===== config.mk =====
export PLATFORM = ihp-sg13g2
export DESIGN_NAME = issue_select
export DESIGN_NICKNAME = d
export VERILOG_FILES = /design/src/rtl/issue_select.sv
export SDC_FILE = /design/constraint.sdc
export NUM_CORES = 1
export LEC_CHECK = 0
export BUFFER_PORTS_ARGS = -buffer_cell sg13g2_buf_4
export CORE_MARGIN = 20
export CORE_UTILIZATION = 48
export DETAILED_ROUTE_END_ITERATION = 6
export HOLD_SLACK_MARGIN = 0.03
export PLACE_DENSITY = 0.78
export SLEW_MARGIN = 40
export SYNTH_ARGS = -nofsm -noshare
export SYNTH_HDL_FRONTEND = slang
export SYNTH_SLANG_ARGS = --single-unit

===== constraint.sdc =====
create_clock -name clock -period 3.3 [get_ports clock]
set_clock_uncertainty 0.1 [all_clocks]
set_input_delay 0.165 -clock clock [delete_from_list [all_inputs] [get_ports clock]]
set_output_delay 0.165 -clock clock [all_outputs]
set_load 0.03 [all_outputs]

===== src/rtl/issue_select.sv =====
`default_nettype none

`ifndef N
`define N 2
`endif
`ifndef RS_SZ
`define RS_SZ 8
`endif
`ifndef B_MASK_W
`define B_MASK_W 4
`endif

// ============================================================================
//  Package : issue_select_pkg
//  Brief   : Reservation-station packet layout shared by the issue selector
//            and its users.
//  Rev     : 1.0 - initial release
// ============================================================================
package issue_select_pkg;
  localparam int B_MASK_W  = `B_MASK_W;
  localparam int PAYLOAD_W = 8;

  typedef struct packed {
    logic [PAYLOAD_W-1:0] payload;        // opaque op contents / tag
    logic [B_MASK_W-1:0]  b_mask;         // unresolved branches this op depends on
    logic                 is_mult;        // needs the shared multiplier
    logic                 Source1_ready;
    logic                 Source2_ready;
  } RS_PACKET;
endpackage

// ============================================================================
//  Module  : issue_select
//  Brief   : Picks up to N ready reservation-station entries per cycle
//            (lowest index first), limits the single non-pipelined
//            multiplier to one op per MULT_LAT cycles, and registers the
//            chosen packets toward the functional units. Held packets keep
//            tracking branch resolution and are squashed on mispredict.
//  Ports   :
//    clock            in   clock for all state
//    reset            in   asynchronous active-high reset
//    rs_data          in   full station contents, RS_SZ packets
//    rs_valid_next    in   per-entry valid (already squash-filtered)
//    rs_data_issuing  out  combinational: entries granted this cycle
//    ex_stall         in   execute cannot accept; hold output registers
//    issue_packets    out  registered packets, slot k = k-th grant
//    issue_valid      out  registered valid per slot
//    b_mm_resolve     in   branch bit(s) resolving this cycle
//    b_mm_mispred     in   the resolving branch mispredicted
//  Rev     : 1.0 - initial release
// ============================================================================
module issue_select
  import issue_select_pkg::*;
#(
  parameter int N        = `N,
  parameter int RS_SZ    = `RS_SZ,
  parameter int MULT_LAT = 4
) (
  input  logic                   clock,
  input  logic                   reset,
  input  RS_PACKET [RS_SZ-1:0]   rs_data,
  input  logic     [RS_SZ-1:0]   rs_valid_next,
  output logic     [RS_SZ-1:0]   rs_data_issuing,
  input  logic                   ex_stall,
  output RS_PACKET [N-1:0]       issue_packets,
  output logic     [N-1:0]       issue_valid,
  input  logic     [B_MASK_W-1:0] b_mm_resolve,
  input  logic                   b_mm_mispred
);

  localparam int CW = $clog2(MULT_LAT + 1);
  localparam int SW = $clog2(N + 1);

  RS_PACKET [N-1:0]     r_pkts;
  logic     [N-1:0]     r_vld;
  logic     [CW-1:0]    r_mult_busy_cnt;

  logic     [RS_SZ-1:0] w_ready;
  logic     [RS_SZ-1:0] w_issuing;
  RS_PACKET [N-1:0]     w_slot_pkt;
  logic     [N-1:0]     w_slot_vld;
  logic     [SW-1:0]    w_cnt;
  logic                 w_mult_grant;
  logic                 w_mult_ok;
  RS_PACKET [N-1:0]     w_pkt_nxt;
  logic     [N-1:0]     w_vld_nxt;

  // An entry is ready when both operands are available and it does not
  // depend on the branch being resolved as mispredicted right now.
  always_comb begin
    w_ready = '0;
    for (int i = 0; i < RS_SZ; i++) begin
      w_ready[i] = rs_valid_next[i] & rs_data[i].Source1_ready &
                   rs_data[i].Source2_ready &
                   ~(b_mm_mispred & (|(b_mm_resolve & rs_data[i].b_mask)));
    end
  end

  // The counter is loaded with MULT_LAT on the grant edge and the
  // multiplier accepts again in the cycle where it reads 1 (its last busy
  // cycle), so consecutive mult grants are exactly MULT_LAT cycles apart.
  assign w_mult_ok = (r_mult_busy_cnt <= CW'(1));

  // Priority scan: lowest index first, packing grants into slots 0,1,...
  // A mult that cannot be taken is skipped without blocking later entries.
  always_comb begin
    w_issuing    = '0;
    w_slot_pkt   = '0;
    w_slot_vld   = '0;
    w_cnt        = '0;
    w_mult_grant = 1'b0;
    for (int i = 0; i < RS_SZ; i++) begin
      if (!ex_stall && !reset && w_ready[i] && (w_cnt < SW'(N))) begin
        if (!rs_data[i].is_mult || (w_mult_ok && !w_mult_grant)) begin
          w_issuing[i] = 1'b1;
          for (int k = 0; k < N; k++) begin
            if (w_cnt == SW'(k)) begin
              w_slot_pkt[k] = rs_data[i];
              w_slot_vld[k] = 1'b1;
            end
          end
          if (rs_data[i].is_mult) begin
            w_mult_grant = 1'b1;
          end
          w_cnt = w_cnt + SW'(1);
        end
      end
    end
  end

  // Next output-register contents. Held slots still drop resolved branch
  // bits and are killed on mispredict; fresh grants were already filtered
  // by w_ready, so only their masks need the resolve bits cleared.
  always_comb begin
    w_pkt_nxt = '0;
    w_vld_nxt = '0;
    for (int k = 0; k < N; k++) begin
      if (ex_stall) begin
        w_pkt_nxt[k]        = r_pkts[k];
        w_pkt_nxt[k].b_mask = r_pkts[k].b_mask & ~b_mm_resolve;
        w_vld_nxt[k]        = r_vld[k] &
                              ~(b_mm_mispred & (|(r_pkts[k].b_mask & b_mm_resolve)));
      end else begin
        w_pkt_nxt[k]        = w_slot_pkt[k];
        w_pkt_nxt[k].b_mask = w_slot_pkt[k].b_mask & ~b_mm_resolve;
        w_vld_nxt[k]        = w_slot_vld[k];
      end
    end
  end

  always_ff @(posedge clock or posedge reset) begin
    if (reset) begin
      r_pkts          <= '0;
      r_vld           <= '0;
      r_mult_busy_cnt <= '0;
    end else begin
      r_pkts <= w_pkt_nxt;
      r_vld  <= w_vld_nxt;
      // A squashed mult still occupies the multiplier, so the counter is
      // never cleared by branch recovery.
      if (w_mult_grant) begin
        r_mult_busy_cnt <= CW'(MULT_LAT);
      end else if (r_mult_busy_cnt != '0) begin
        r_mult_busy_cnt <= r_mult_busy_cnt - CW'(1);
      end
    end
  end

  assign rs_data_issuing = w_issuing;
  assign issue_packets   = r_pkts;
  assign issue_valid     = r_vld;

endmodule

`default_nettype wire


After elaboration in Yosys (flattened, before gate mapping)
Index checks and enable logic that the tools add are counted.

Bitwise gates (word level): 61. Equality and inequality tests: 7. Muxes and demuxes: 118. Add/subtract/negate cells: 7. Reductions and logical operators: 67. $lt $le $gt $ge: 8.

Operator list (count): 30-bit two-way mux (14); 15-bit two-way mux (16); 1-bit two-way mux (58); 4-bit bitwise AND (14); 2-bit two-way mux (26); 4-bit OR reduction (10); 1-bit bitwise AND (36); 1-bit logical AND (23); 1-bit logical NOT (17); 2-bit by 1-bit equality test with 1-bit output (second input constant) (7); 2-bit logical NOT (7); 2-bit less-than comparator (second input constant) (7); 7-bit two-way mux (2); 2-bit by 1-bit adder with 2-bit output (second input constant) (6); 1-bit inverter (10); 1-bit logical OR (8); 3-bit two-way mux (2); 4-bit inverter (1); 3-bit by 1-bit less-or-equal comparator with 1-bit output (second input constant) (1); 3-bit nonzero test (1); 3-bit by 1-bit subtractor with 3-bit output (second input constant) (1); 2-bit nonzero test (1).

Register bits: 35. Output and inout port bits: 40. Word-level logic and storage cells: 280. Bits of input ports: 136.

Logic depth before layout (Yosys ltp)
Gate-level depths: netlist of the first run.

Word-level depth: 44. Depth in mapped cells: 20. Mapped depth without buffers: 13.

Worst setup path after synthesis of the first run
Ideal clock, no wire load.

Path type: input-to-reg. Start point: input port ex_stall. End point: register r_vld[0], in the netlist issue_valid[0]. Slack: 0.734 ns. Arrival time: 2.346 ns. Required time: 3.080 ns. Stages on the path: 18. Buffers on the path: 7. Setup time: 0.120 ns. Path through: buf_8 -> or2_1 -> buf_4 -> nor2_2 -> and3_1 -> buf_8 -> a21oi_2 -> buf_4 -> a21o_2 -> a21o_1 -> a221oi_1 -> buf_2 -> or3_1 -> buf_1 -> a221oi_1 -> buf_4 -> nor3_1 -> or3_1.

Cells in the longest elaborated chain, start to end: 40. Elaborated cells between the ends (all ways): 113. Classes of those cells: add/sub (6); order compare (7); mux (55); reduce/logical (45).

Ends and longest elaborated chain: start: declaration (RTL line 64) `input logic ex_stall,`; parallel branches: the longest is 39 deep, another holds 2-bit by 1-bit adder with 2-bit output; 1-bit two-way mux (*) (RTL line 138) `if (ex_stall) begin`; net w_vld_nxt[0] (RTL line 86) `logic [N-1:0] w_vld_nxt;`; end signal: assignment (RTL line 158) `r_vld <= w_vld_nxt;`; end: declaration (RTL line 75) `logic [N-1:0] r_vld;`.

Mark *: on every way through the listed nets, which the timed path passes. A chain may end at the register's enable or synchronous reset.

Worst setup path after layout of the first run
Start point: register r_mult_busy_cnt[2]. End point: register r_pkts, in the netlist issue_packets[29].

Cells in the longest elaborated chain, start to end: 39. Elaborated cells between the ends (all ways): 105. Classes of those cells: add/sub (6); order compare (8); eq/ne (7); mux (55); reduce/logical (29).

Ends and longest elaborated chain: start: declaration (RTL line 76) `logic [CW-1:0] r_mult_busy_cnt;`; start signal: assignment (RTL line 162) `r_mult_busy_cnt <= CW'(MULT_LAT);`; start signal: assignment (RTL line 164) `r_mult_busy_cnt <= r_mult_busy_cnt - CW'(1);`; 3-bit by 1-bit less-or-equal comparator with 1-bit output (*) (RTL line 102) `assign w_mult_ok = (r_mult_busy_cnt <= CW'(1));`; parallel branches: the longest is 37 deep, another holds 2-bit by 1-bit adder with 2-bit output; 30-bit two-way mux (*) (RTL line 113) `if (!ex_stall && !reset && w_ready[i] && (w_cnt < SW'(N))) begin`; end signal: assignment (RTL line 157) `r_pkts <= w_pkt_nxt;`; end: declaration (RTL line 74) `RS_PACKET [N-1:0] r_pkts;`.

Every way passes the cells marked *.

==> summary.md, run 1 <==
| Metric | Value |
|---|---|
| Outcome | finished, final reports clean |
| Clock Path Buffers | 2 |
| IO Port Bufs | 175 |
| Fmax | roughly 330 MHz |
| Mean area per synthesized cell | 12.32 µm² |
| Htree depth | 3 |
| TNS Setup | 0 ns |
| Largest net degree at the start of global routing | 9 |
| Filler cells | roughly 660 |
| Die H | between 150 and 200 µm |
| Well Taps | 0 |
| Iteration count of the initial detailed-routing pass | 5 |
| Count of final setup violators | 0 |
| # DRC | 0 |
| Worst setup SP type | register |
| GRT Total Usage | 0.1292 |
| Number of antenna-violating nets in the routed design | 0 |
| Inst Count DP | 710 |
| Fin Hold WS | just over 0.05 ns |
| Max Cap Violations | 0 |
| Netlist cell types | 37 |
| Routed len/inst | 32.67 µm |
| Max-fanout violation count | 0 |
| Yosys reg bits | 33 |
| Worst skew pair latency | approximately 0.23 ns |
| GPL Wtd Cong | 0.5847 |
| Vias in the first global route | 5,078 |
| Launching point of the worst reg2reg path | r_mult_busy_cnt[2] |
| Io pins | 176 |
| First-pass GRT wire length | 36,040 µm |
| Fin. Hold Viols | 0 |
| Detailed placement HPWL | just over 20,000 µm |
| Syn Inst Count | 543 |
| Final Core Density | 0.7027 |
| Worst Setup End Kind | register |
| Crit path time final | 3.051 ns |
| Vias per inst | 7.073 |
| FF+latch area | 1617 µm² |
| DRT iter0 DRCs | 507 |
| Worst hold endpoint | issue_packets[3] |
| Share of cells above drive strength 1 | 0.2683 |
| Top post-synthesis cells by area | dfrbpq_1 24%, a221oi_1 11%, a22oi_1 9.7%, nand2_1 6.2%, nand3_1 4.9% |
| Prevailing post-synth register cell | dfrbpq_1 |
| Tightest Pin Transition | 0.5089 ns |
| Area Growth Syn to Fin | 40.09% |
| Register area share after synthesis | 0.2417 |
| Hold crit path type | input pin to register |
| Starting Density | 0.5016 |
| FF-to-FF End | issue_packets[29] |
| CP required | 3.29 ns |
| Worst EP arrival | 3.04 ns |
| Via count | 5,220 |
| Area share of the largest cell type after synthesis | 0.2417 |
| Antenna violations before repair | 0 |
| CTS tree | done |
| Worst Path Max Fanout | 8 |
| Worst hold stages | 3 |
| Peak supply drop | around 0.003 V |
| Worst R2R Setup Slack | around 0.25 ns |
| Most frequent cells in the layout | 184 x buf_4, 60 x a22oi_1, 57 x nand2_1, 49 x a221oi_1, 48 x inv_1 |
| Num rows | 30 |
| Cell taking the most area after synthesis | dfrbpq_1 |
| Overflow after GRT | 0 |
| Kind of critical path | register to register |
| Multi-input logic area | 4302 µm² |
| Slew headroom | 0.7971 |
| Post-Route WL | roughly 24,000 µm |
| TritonCTS Buffers | 9 |
| Max Slew Vio Count | 0 |
| Worst-path clk slew | 0.05 ns |
| Cell Count, Final, Fillers Out | 738 |
| Post-CTS Setup Bufs | 0 |
| # clock sinks | 33 |
| RSZ-0062 raised after global routing | no |
| Post-Synthesis Net Count | 679 |
| FF-to-FF path depth | 13 |
| Leak pwr | approximately 320 nW |
| Die Span X | 158.1 µm |
| Final period utilization | 0.9246 |
| Clock root buffer | buf_4 |
| Commonest non-fill, non-tap cell in the layout | buf_4 |
| Power Density | 122.7 nW/µm² |
| Hold Startpoint | rs_data[108] |
| Nets@finish | 869 |
| DIE AREA | between 20,000 and 25,000 µm² |
| Diode count | 0 |
| Post-Syn Area | 6690 µm² |
| Core box area | ~13,000 µm² |
| Yosys warns | 1 |
[through the flow]
step                      setup WS (ns)  area [µm²]  total power [mW]
after CTS                        0.3228        9355             1.145
after detailed placement         0.2676        9007            0.9185
after global routing            0.03139        9371             1.195
after global placement           0.3941        9007            0.9141
after floorplan                  0.7338        6690            0.7466
final                            0.2489        9371             1.150
[how the worst max path moves through the flow]
stage | end | depth (start not counted) | startpoint
final | issue_packets[29] | 13 | r_mult_busy_cnt[2]
after global routing | issue_packets[22] | 13 | r_mult_busy_cnt[2]
after CTS | issue_packets[29] | 13 | r_mult_busy_cnt[2]
after detailed placement | issue_packets[29] | 14 | ex_stall
after global placement | issue_packets[22] | 13 | ex_stall
after floorplan | issue_valid[0] | 18 | ex_stall
[per-layer routing]
| metal | wire length [µm] | vias to the layer above | GRT usage |
|---|---|---|---|
| Metal5 | 20 | - | 0 |
| Metal4 | 1900 | 7 | 0.004638 |
| Metal3 | 10800 | 349 | 0.2046 |
| Metal2 | 11390 | 2423 | 0.3213 |
| Metal1 | - | 2441 | - |
[final cells by class]
type                       instances  share of cell area
clock buffer                       9             0.01394
clock inverter                     7            0.004066
inverter                          43             0.02575
multi-input combinational        417              0.4591
sequential                        33              0.1725
timing repair buffer             229              0.3247
[registers in the layout, indices dropped and copies added (netlist names)]
signal	flops
issue_packets	28
issue_valid	2
r_mult_busy_cnt	3
[cells by family after synthesis]
kind of cell,synth area share
DFF,0.2417
AOI/OAI and AO/OA,0.3347
and+or+nand+nor,0.3033
muxes,0.002713
xor gates and xnor gates,0.002171
buffers and inverters,0.1153
[synth_stat cells, drive strengths merged (7+ instances only)]
cell type  count
dfrbpq        33
a221oi        49
nand3         36
and2          22
nor3          11
a21oi         31
a21o          25
nand2b        11
nor2b          7
nor2          23
inv           43
a22oi         60
buf           50
o21ai         28
nand4         27
nand2         59
[power by group]
group	total (mW)	internal, mW	switching, mW
combinational	0.338	0.165	0.173
clock	0.222	0.106	0.115
sequential	0.590	0.576	0.0138
[timing repair]
item	CTS	global route
resized for setup	0	0
endpoints found under the hold margin	21	1
hold buffers	11	1
[worst max-delay path: stages (launching register included)]
cell and delay (ns):
dfrbpq_1 0.20, or2_1 0.17, o21ai_1 0.14, and3_1 0.25, a21oi_2 0.15, a21o_2 0.20, a221oi_1 0.24, buf_1 0.20
a21oi_1 0.09, nor2_1 0.17, a21oi_2 0.13, o21ai_1 0.44, nand2_2 0.29, o21ai_1 0.14
Note: power is estimated with default switching activity, not from simulation.
==> inputs of run 2 (changes only) <==
--- a/config.mk
+++ b/config.mk
@@ -9,9 +9,10 @@
 export CORE_MARGIN = 20
 export CORE_UTILIZATION = 48
 export DETAILED_ROUTE_END_ITERATION = 6
+export GPL_TIMING_DRIVEN = 1
 export HOLD_SLACK_MARGIN = 0.03
 export PLACE_DENSITY = 0.78
-export SLEW_MARGIN = 40
+export SLEW_MARGIN = 20
 export SYNTH_ARGS = -nofsm -noshare
 export SYNTH_HDL_FRONTEND = slang
 export SYNTH_SLANG_ARGS = --single-unit
==> constraint.sdc (replaced) <==
create_clock -name clock -period 3.1 [get_ports clock]
set_clock_uncertainty 0.1 [all_clocks]
set_input_delay 0.155 -clock clock [delete_from_list [all_inputs] [get_ports clock]]
set_output_delay 0.155 -clock clock [all_outputs]
set_load 0.03 [all_outputs]
==> summary.md, run 2 (same netlist as run 1, synthesis figures left out) <==
| Metric | Value |
|---|---|
| Leak pwr | 313.6 nW (-2.2%) |
| Die Span X | 158.1 µm (unchanged) |
| Kind of critical path | register to output port |
| Crit path time final | 2.907 ns |
| Num rows | 30 (unchanged) |
| Tightest Pin Transition | 0.3605 ns (-0.1484 ns) |
| Core box area | 13,340 µm² (unchanged) |
| DRT iter0 DRCs | 519 (+2.4%) |
| Vias per inst | 7.126 (+0.74%) |
| Worst setup SP type | register |
| Most frequent cells in the layout | 185 x buf_4, 60 x a22oi_1, 57 x nand2_1, 49 x a221oi_1, 48 x inv_1 |
| Htree depth | 3 (unchanged) |
| Share of cells above drive strength 1 | 0.2697 (+0.001400) |
| Count of final setup violators | 0 (unchanged) |
| Launching point of the worst reg2reg path | r_mult_busy_cnt[2] |
| Largest net degree at the start of global routing | 9 (unchanged) |
| First-pass GRT wire length | 35,430 µm (-1.7%) |
| Metal3 wire length | 10,550 µm (-2.3%) |
| IO Port Bufs | 175 (unchanged) |
| Worst skew pair latency | 0.24 ns (about the same) |
| Via count | 5,337 (+2.2%) |
| Starting Density | 0.5016 (unchanged) |
| Nets@finish | 880 (+1.3%) |
| FF-to-FF path depth | 15 (+2) |
| Antenna violations before repair | 0 (unchanged) |
| CP required | 2.84 ns (-0.45 ns) |
| Top Layer Used | Metal5 |
| Iteration count of the initial detailed-routing pass | 5 (unchanged) |
| Post-Route WL | 24,020 µm (-0.38%) |
| Fin. Hold Viols | 0 (unchanged) |
| Routed len/inst | 32.07 µm (-1.8%) |
| Clock root buffer | buf_4 |
| GRT Total Usage | 0.1271 (-0.002068) |
| Io pins | 176 (unchanged) |
| # clock sinks | 33 (unchanged) |
| Hold crit path type | input pin to register |
| Max-fanout violation count | 0 (unchanged) |
| Max reg flops | 28 (unchanged) |
| Fmax | ~340 MHz |
| Diode count | 0 (unchanged) |
| Area Growth Syn to Fin | 41.82% |
| Tot Pwr | 1.227 mW (+6.7%) |
| Hold Startpoint | rs_data[100] |
| Worst-path clk slew | 0.05 ns (about the same) |
| TNS Setup | 0 ns (unchanged) |
| Worst EP arrival | 2.65 ns (-0.39 ns) |
| Commonest non-fill, non-tap cell in the layout | buf_4 |
| Number of antenna-violating nets in the routed design | 0 (unchanged) |
| DIE AREA | 24,980 µm² (unchanged) |
| Vias in the first global route | 5,025 (-1.0%) |
| RSZ-0062 raised after global routing | no |
| Final Core Density | 0.7114 (+0.008708) |
| Slew headroom | 0.8562 (+0.05917) |
| TritonCTS Buffers | 9 (unchanged) |
| Outcome | finished, final reports clean |
| CTS tree | done |
| GPL Wtd Cong | 0.5674 (-3.0%) |
| Die H | 158.1 µm (unchanged) |
| Final period utilization | 0.9376 |
| Worst Setup End Kind | output port |
| Power Density | 129.3 nW/µm² (+5.4%) |
| Metal4 Wirelength | 2092 µm (+10%) |
| Peak supply drop | 0.002097 V (-28%) |
| Worst hold stages | 4 (+1) |
| Overflow after GRT | 0 (unchanged) |
| Detailed placement HPWL | 20,450 µm (+0.31%) |
| Max Slew Vio Count | 0 (unchanged) |
| WL Metal2 | 11,380 µm (-0.16%) |
| Worst R2R Setup Slack | 0.19 ns (-0.06 ns) |
| Worst Path Max Fanout | 8 (unchanged) |
| # DRC | 0 (unchanged) |
| Critical path origin | r_mult_busy_cnt[2] |
| Well Taps | 0 (unchanged) |
| Max Cap Violations | 0 (unchanged) |
| Clock Path Buffers | 2 (unchanged) |
-- run 2: routing by layer --
metal,up-vias,global-route usage
Metal5,-,0
Metal4,4,0.007792
Metal3,401,0.1960
Metal2,2460,0.3199
Metal1,2472,-
-- run 2: worst paths after layout --
check / endpoint
min in group asynchronous: r_mult_busy_cnt[0]
setup / recovery: rs_data_issuing[7]
hold reg to reg: r_mult_busy_cnt[0]
max in group asynchronous: issue_packets[25]
setup reg to reg: issue_packets[19]
hold / removal: issue_packets[10]
-- run 2: power by group --
group | internal, mW | switching, mW
logic | 0.177 | 0.184
clock network | 0.113 | 0.124
registers | 0.613 | 0.0154
total | 0.904 | 0.323
-- run 2: what timing repair did --
| action | in CTS | in global routing |
|---|---|---|
| setup endpoints to repair | 0 | 7 |
| endpoints found under the hold margin | 25 | 0 |
| setup buffers | 0 | 4 |
| hold buffers | 14 | 0 |
| gates resized for setup | 0 | 1 |
-- run 2: cell type report --
type | instances | area [µm²]
Multi-Input combinational cell | 417 | 4309
Fill cell | 653 | 3848
Timing Repair Buffer | 240 | 3152
Sequential cell | 33 | 1617
Inverter | 43 | 241.3
Clock buffer | 9 | 130.6
Clock inverter | 7 | 38.10
-- run 2: worst max-delay path, cell delays in order, from the launching register on --
cell	delay (ns)
dfrbpq_1	0.22
or2_1	0.16
o21ai_1	0.11
and3_1	0.17
a21oi_2	0.13
buf_1	0.20
nand4_1	0.23
a221oi_1	0.21
and4_1	0.31
inv_1	0.09
a22oi_1	0.12
nand3_1	0.15
nor3_2	0.16
buf_4	0.16
-- run 2: through the flow --
stage               cell area, µm²  setup WS, ns  hold slack (ns)  std cells
floorplan                     6690        0.5430           0.1431        543
global placement              9052        0.2093           0.1551        715
detailed placement            9052       0.09486           0.1598        715
CTS                           9449        0.1347          0.05402        745
global route                  9488       0.04734          0.05591        749
finish                        9488        0.1935          0.06822        749
==> inputs of run 3 (changes only) <==
--- a/config.mk
+++ b/config.mk
@@ -12,6 +12,7 @@
 export GPL_TIMING_DRIVEN = 1
 export HOLD_SLACK_MARGIN = 0.03
 export PLACE_DENSITY = 0.78
+export SETUP_SLACK_MARGIN = 0.2
 export SLEW_MARGIN = 20
 export SYNTH_ARGS = -nofsm -noshare
 export SYNTH_HDL_FRONTEND = slang
==> summary.md, run 3 (same netlist as run 1, synthesis figures left out) <==
| Metric | Value |
|---|---|
| GRT Total Usage | 0.1273 (+0.0001622) |
| Hold crit path type | input pin to register |
| WL Metal2 | 11,610 µm (+2.0%) |
| Worst-path clk slew | 0.05 ns (about the same) |
| P_sw | 0.3256 mW (+0.84%) |
| Clock Path Buffers | 2 (unchanged) |
| Sw Ratio | 0.2640 (+0.0008149) |
| Max Cap Violations | 0 (unchanged) |
| Iteration count of the initial detailed-routing pass | 5 (unchanged) |
| Die H | 158.1 µm (unchanged) |
| Worst skew pair latency | 0.24 ns (about the same) |
| Kind of critical path | register to output port |
| # DRC | 0 (unchanged) |
| Area Growth Syn to Fin | 42.45% |
| Leak pwr | 311.4 nW (-0.71%) |
| CP required | 2.84 ns (about the same) |
| Commonest non-fill, non-tap cell in the layout | buf_4 |
| Die Span X | 158.1 µm (unchanged) |
| Overflow after GRT | 0 (unchanged) |
| Via count | 5,376 (+0.73%) |
| Vias in the first global route | 5,039 (+0.28%) |
| Placed cell areas | 9052 µm² (unchanged) |
| Core box area | 13,340 µm² (unchanged) |
| Max Slew Vio Count | 0 (unchanged) |
| First-pass GRT wire length | 35,510 µm (+0.22%) |
| Slew headroom | 0.8567 (about the same) |
| Most frequent cells in the layout | 185 x buf_4, 60 x a22oi_1, 57 x nand2_1, 49 x a221oi_1, 48 x inv_1 |
| Final period utilization | 0.8933 (-0.04425) |
| IO Port Bufs | 175 (unchanged) |
| Metal4 Wirelength | 2057 µm (-1.7%) |
| Crit path time final | 2.769 ns (-0.1372 ns) |
| Number of antenna-violating nets in the routed design | 0 (unchanged) |
| Starting Density | 0.5016 (unchanged) |
| Post-Place Setup Slack | 0.09486 ns (unchanged) |
| Outcome | finished, final reports clean |
| Count of final setup violators | 0 (unchanged) |
| Comb pwr share | 0.298 (+0.004) |
| Routed len/inst | 32.21 µm (+0.42%) |
| Metal3 wire length | 10,510 µm (-0.35%) |
| Worst Path Max Fanout | 8 (unchanged) |
| Power Density | 129.4 nW/µm² (about the same) |
| Diode count | 0 (unchanged) |
| Fmax | 361.1 MHz (+5.0%) |
| DRT iter0 DRCs | 461 (-11%) |
| Antenna violations before repair | 0 (unchanged) |
| Well Taps | 0 (unchanged) |
| Num rows | 30 (unchanged) |
| Fin Hold WS | 0.06555 ns (-0.002668 ns) |
| Filler cells | 652 (-0.15%) |
| Nets@finish | 884 (+0.45%) |
| Share of power burned in registers | 0.510 (-0.003) |
| Vias per inst | 7.139 (+0.20%) |
| Max-fanout violation count | 0 (unchanged) |
| TritonCTS Buffers | 9 (unchanged) |
| Detailed placement HPWL | 20,450 µm (unchanged) |
| Worst setup SP type | register |
| TNS Setup | 0 ns (unchanged) |
| Internal power | 0.9076 mW (+0.42%) |
| Worst Slack Setup Final | 0.3306 ns (+0.1372 ns) |
| Worst EP arrival | 2.51 ns (-0.14 ns) |
| Max reg flops | 28 (unchanged) |
| Peak supply drop | 0.002103 V (+0.28%) |
| Htree depth | 3 (unchanged) |
| Worst Setup End Kind | output port |
| Fin. Hold Viols | 0 (unchanged) |
| Share of cells above drive strength 1 | 0.2762 (+0.006535) |
| # clock sinks | 33 (unchanged) |
| Clock root buffer | buf_4 |
| RSZ-0062 raised after global routing | no |
| DIE AREA | 24,980 µm² (unchanged) |
| Finished Cell Area | 9529 µm² (+0.44%) |
| Largest net degree at the start of global routing | 9 (unchanged) |
| Clk pwr share | 0.193 (about the same) |
| GPL Wtd Cong | 0.5674 (unchanged) |
| Post-Route WL | 24,250 µm (+0.95%) |
| Io pins | 176 (unchanged) |
| Tot Pwr | 1.234 mW (+0.53%) |
| Tightest Pin Transition | 0.3594 ns (-0.001098 ns) |
| CTS tree | done |
run 3: changes by cell type in the layout (fill, tap and decap cells not counted):
cell and change:
nor2_2 +1, and4_1 -1, nor2_1 -1, and4_2 +1
buf_2 +4
run 3: final cells by class:
type | count | area [µm²] | share of cell area
Clock buffer | 9 | 130.6 | 0.01371
Sequential cell | 33 | 1617 | 0.1696
Clock inverter | 7 | 38.10 | 0.003998
Multi-Input combinational cell | 417 | 4315 | 0.4528
Inverter | 43 | 241.3 | 0.02532
Timing Repair Buffer | 244 | 3188 | 0.3345
run 3: path summary, 6_finish.rpt:
| path | start | endpoint | slack, ns | depth (start not counted) |
|---|---|---|---|---|
| hold reg to reg | r_mult_busy_cnt[0] | r_mult_busy_cnt[0] | 0.17 | 1 |
| setup / recovery | r_mult_busy_cnt[2] | rs_data_issuing[7] | 0.33 | 13 |
| max in group asynchronous | reset | issue_packets[25] | 2.16 | 4 |
| hold / removal | rs_data[100] | issue_packets[10] | 0.07 | 4 |
| setup reg to reg | r_mult_busy_cnt[2] | issue_packets[19] | 0.36 | 16 |
| min in group asynchronous | reset | r_mult_busy_cnt[0] | 0.17 | 2 |
run 3: repair_timing:
action / 4_1_cts / 5_1_grt
setup endpoints to repair: 7 / 25
pin swaps: 1 / 1
hold endpoints to repair: 25 / 0
gates resized for setup: 1 / 5
hold buffers: 14 / 0
setup buffers: 2 / 6
run 3: layer usage:
metal   GRT usage  share of wire  vias up
Metal5          0         0.0031        -
Metal4   0.008720          0.085       17
Metal3     0.1961           0.43      403
Metal1          -              -     2482
Metal2     0.3195           0.48     2474
run 3: power by group through the flow:
stage	registers, mW	clock network (mW)	logic (mW)
finish	0.629	0.238	0.367
global placement	0.635	0	0.339
detailed placement	0.636	0	0.343
global route	0.631	0.259	0.391
CTS	0.629	0.239	0.356
floorplan	0.656	0	0.139
run 3: worst max-delay path, stage by stage, from the launching register on:
cell,delay (ns)
dfrbpq_1,0.21
or2_1,0.16
o21ai_1,0.11
and3_1,0.17
a21oi_2,0.13
buf_2,0.16
nand4_1,0.18
a221oi_1,0.21
and4_2,0.28
inv_1,0.07
a22oi_1,0.12
nand3_1,0.15
nor3_2,0.15
buf_4,0.16
run 3: metrics by stage:
stage,instances,utilization
floorplan,543,-
global placement,715,0.6788
detailed placement,715,0.6788
CTS,747,0.7103
global route,753,0.7146
finish,753,0.7146
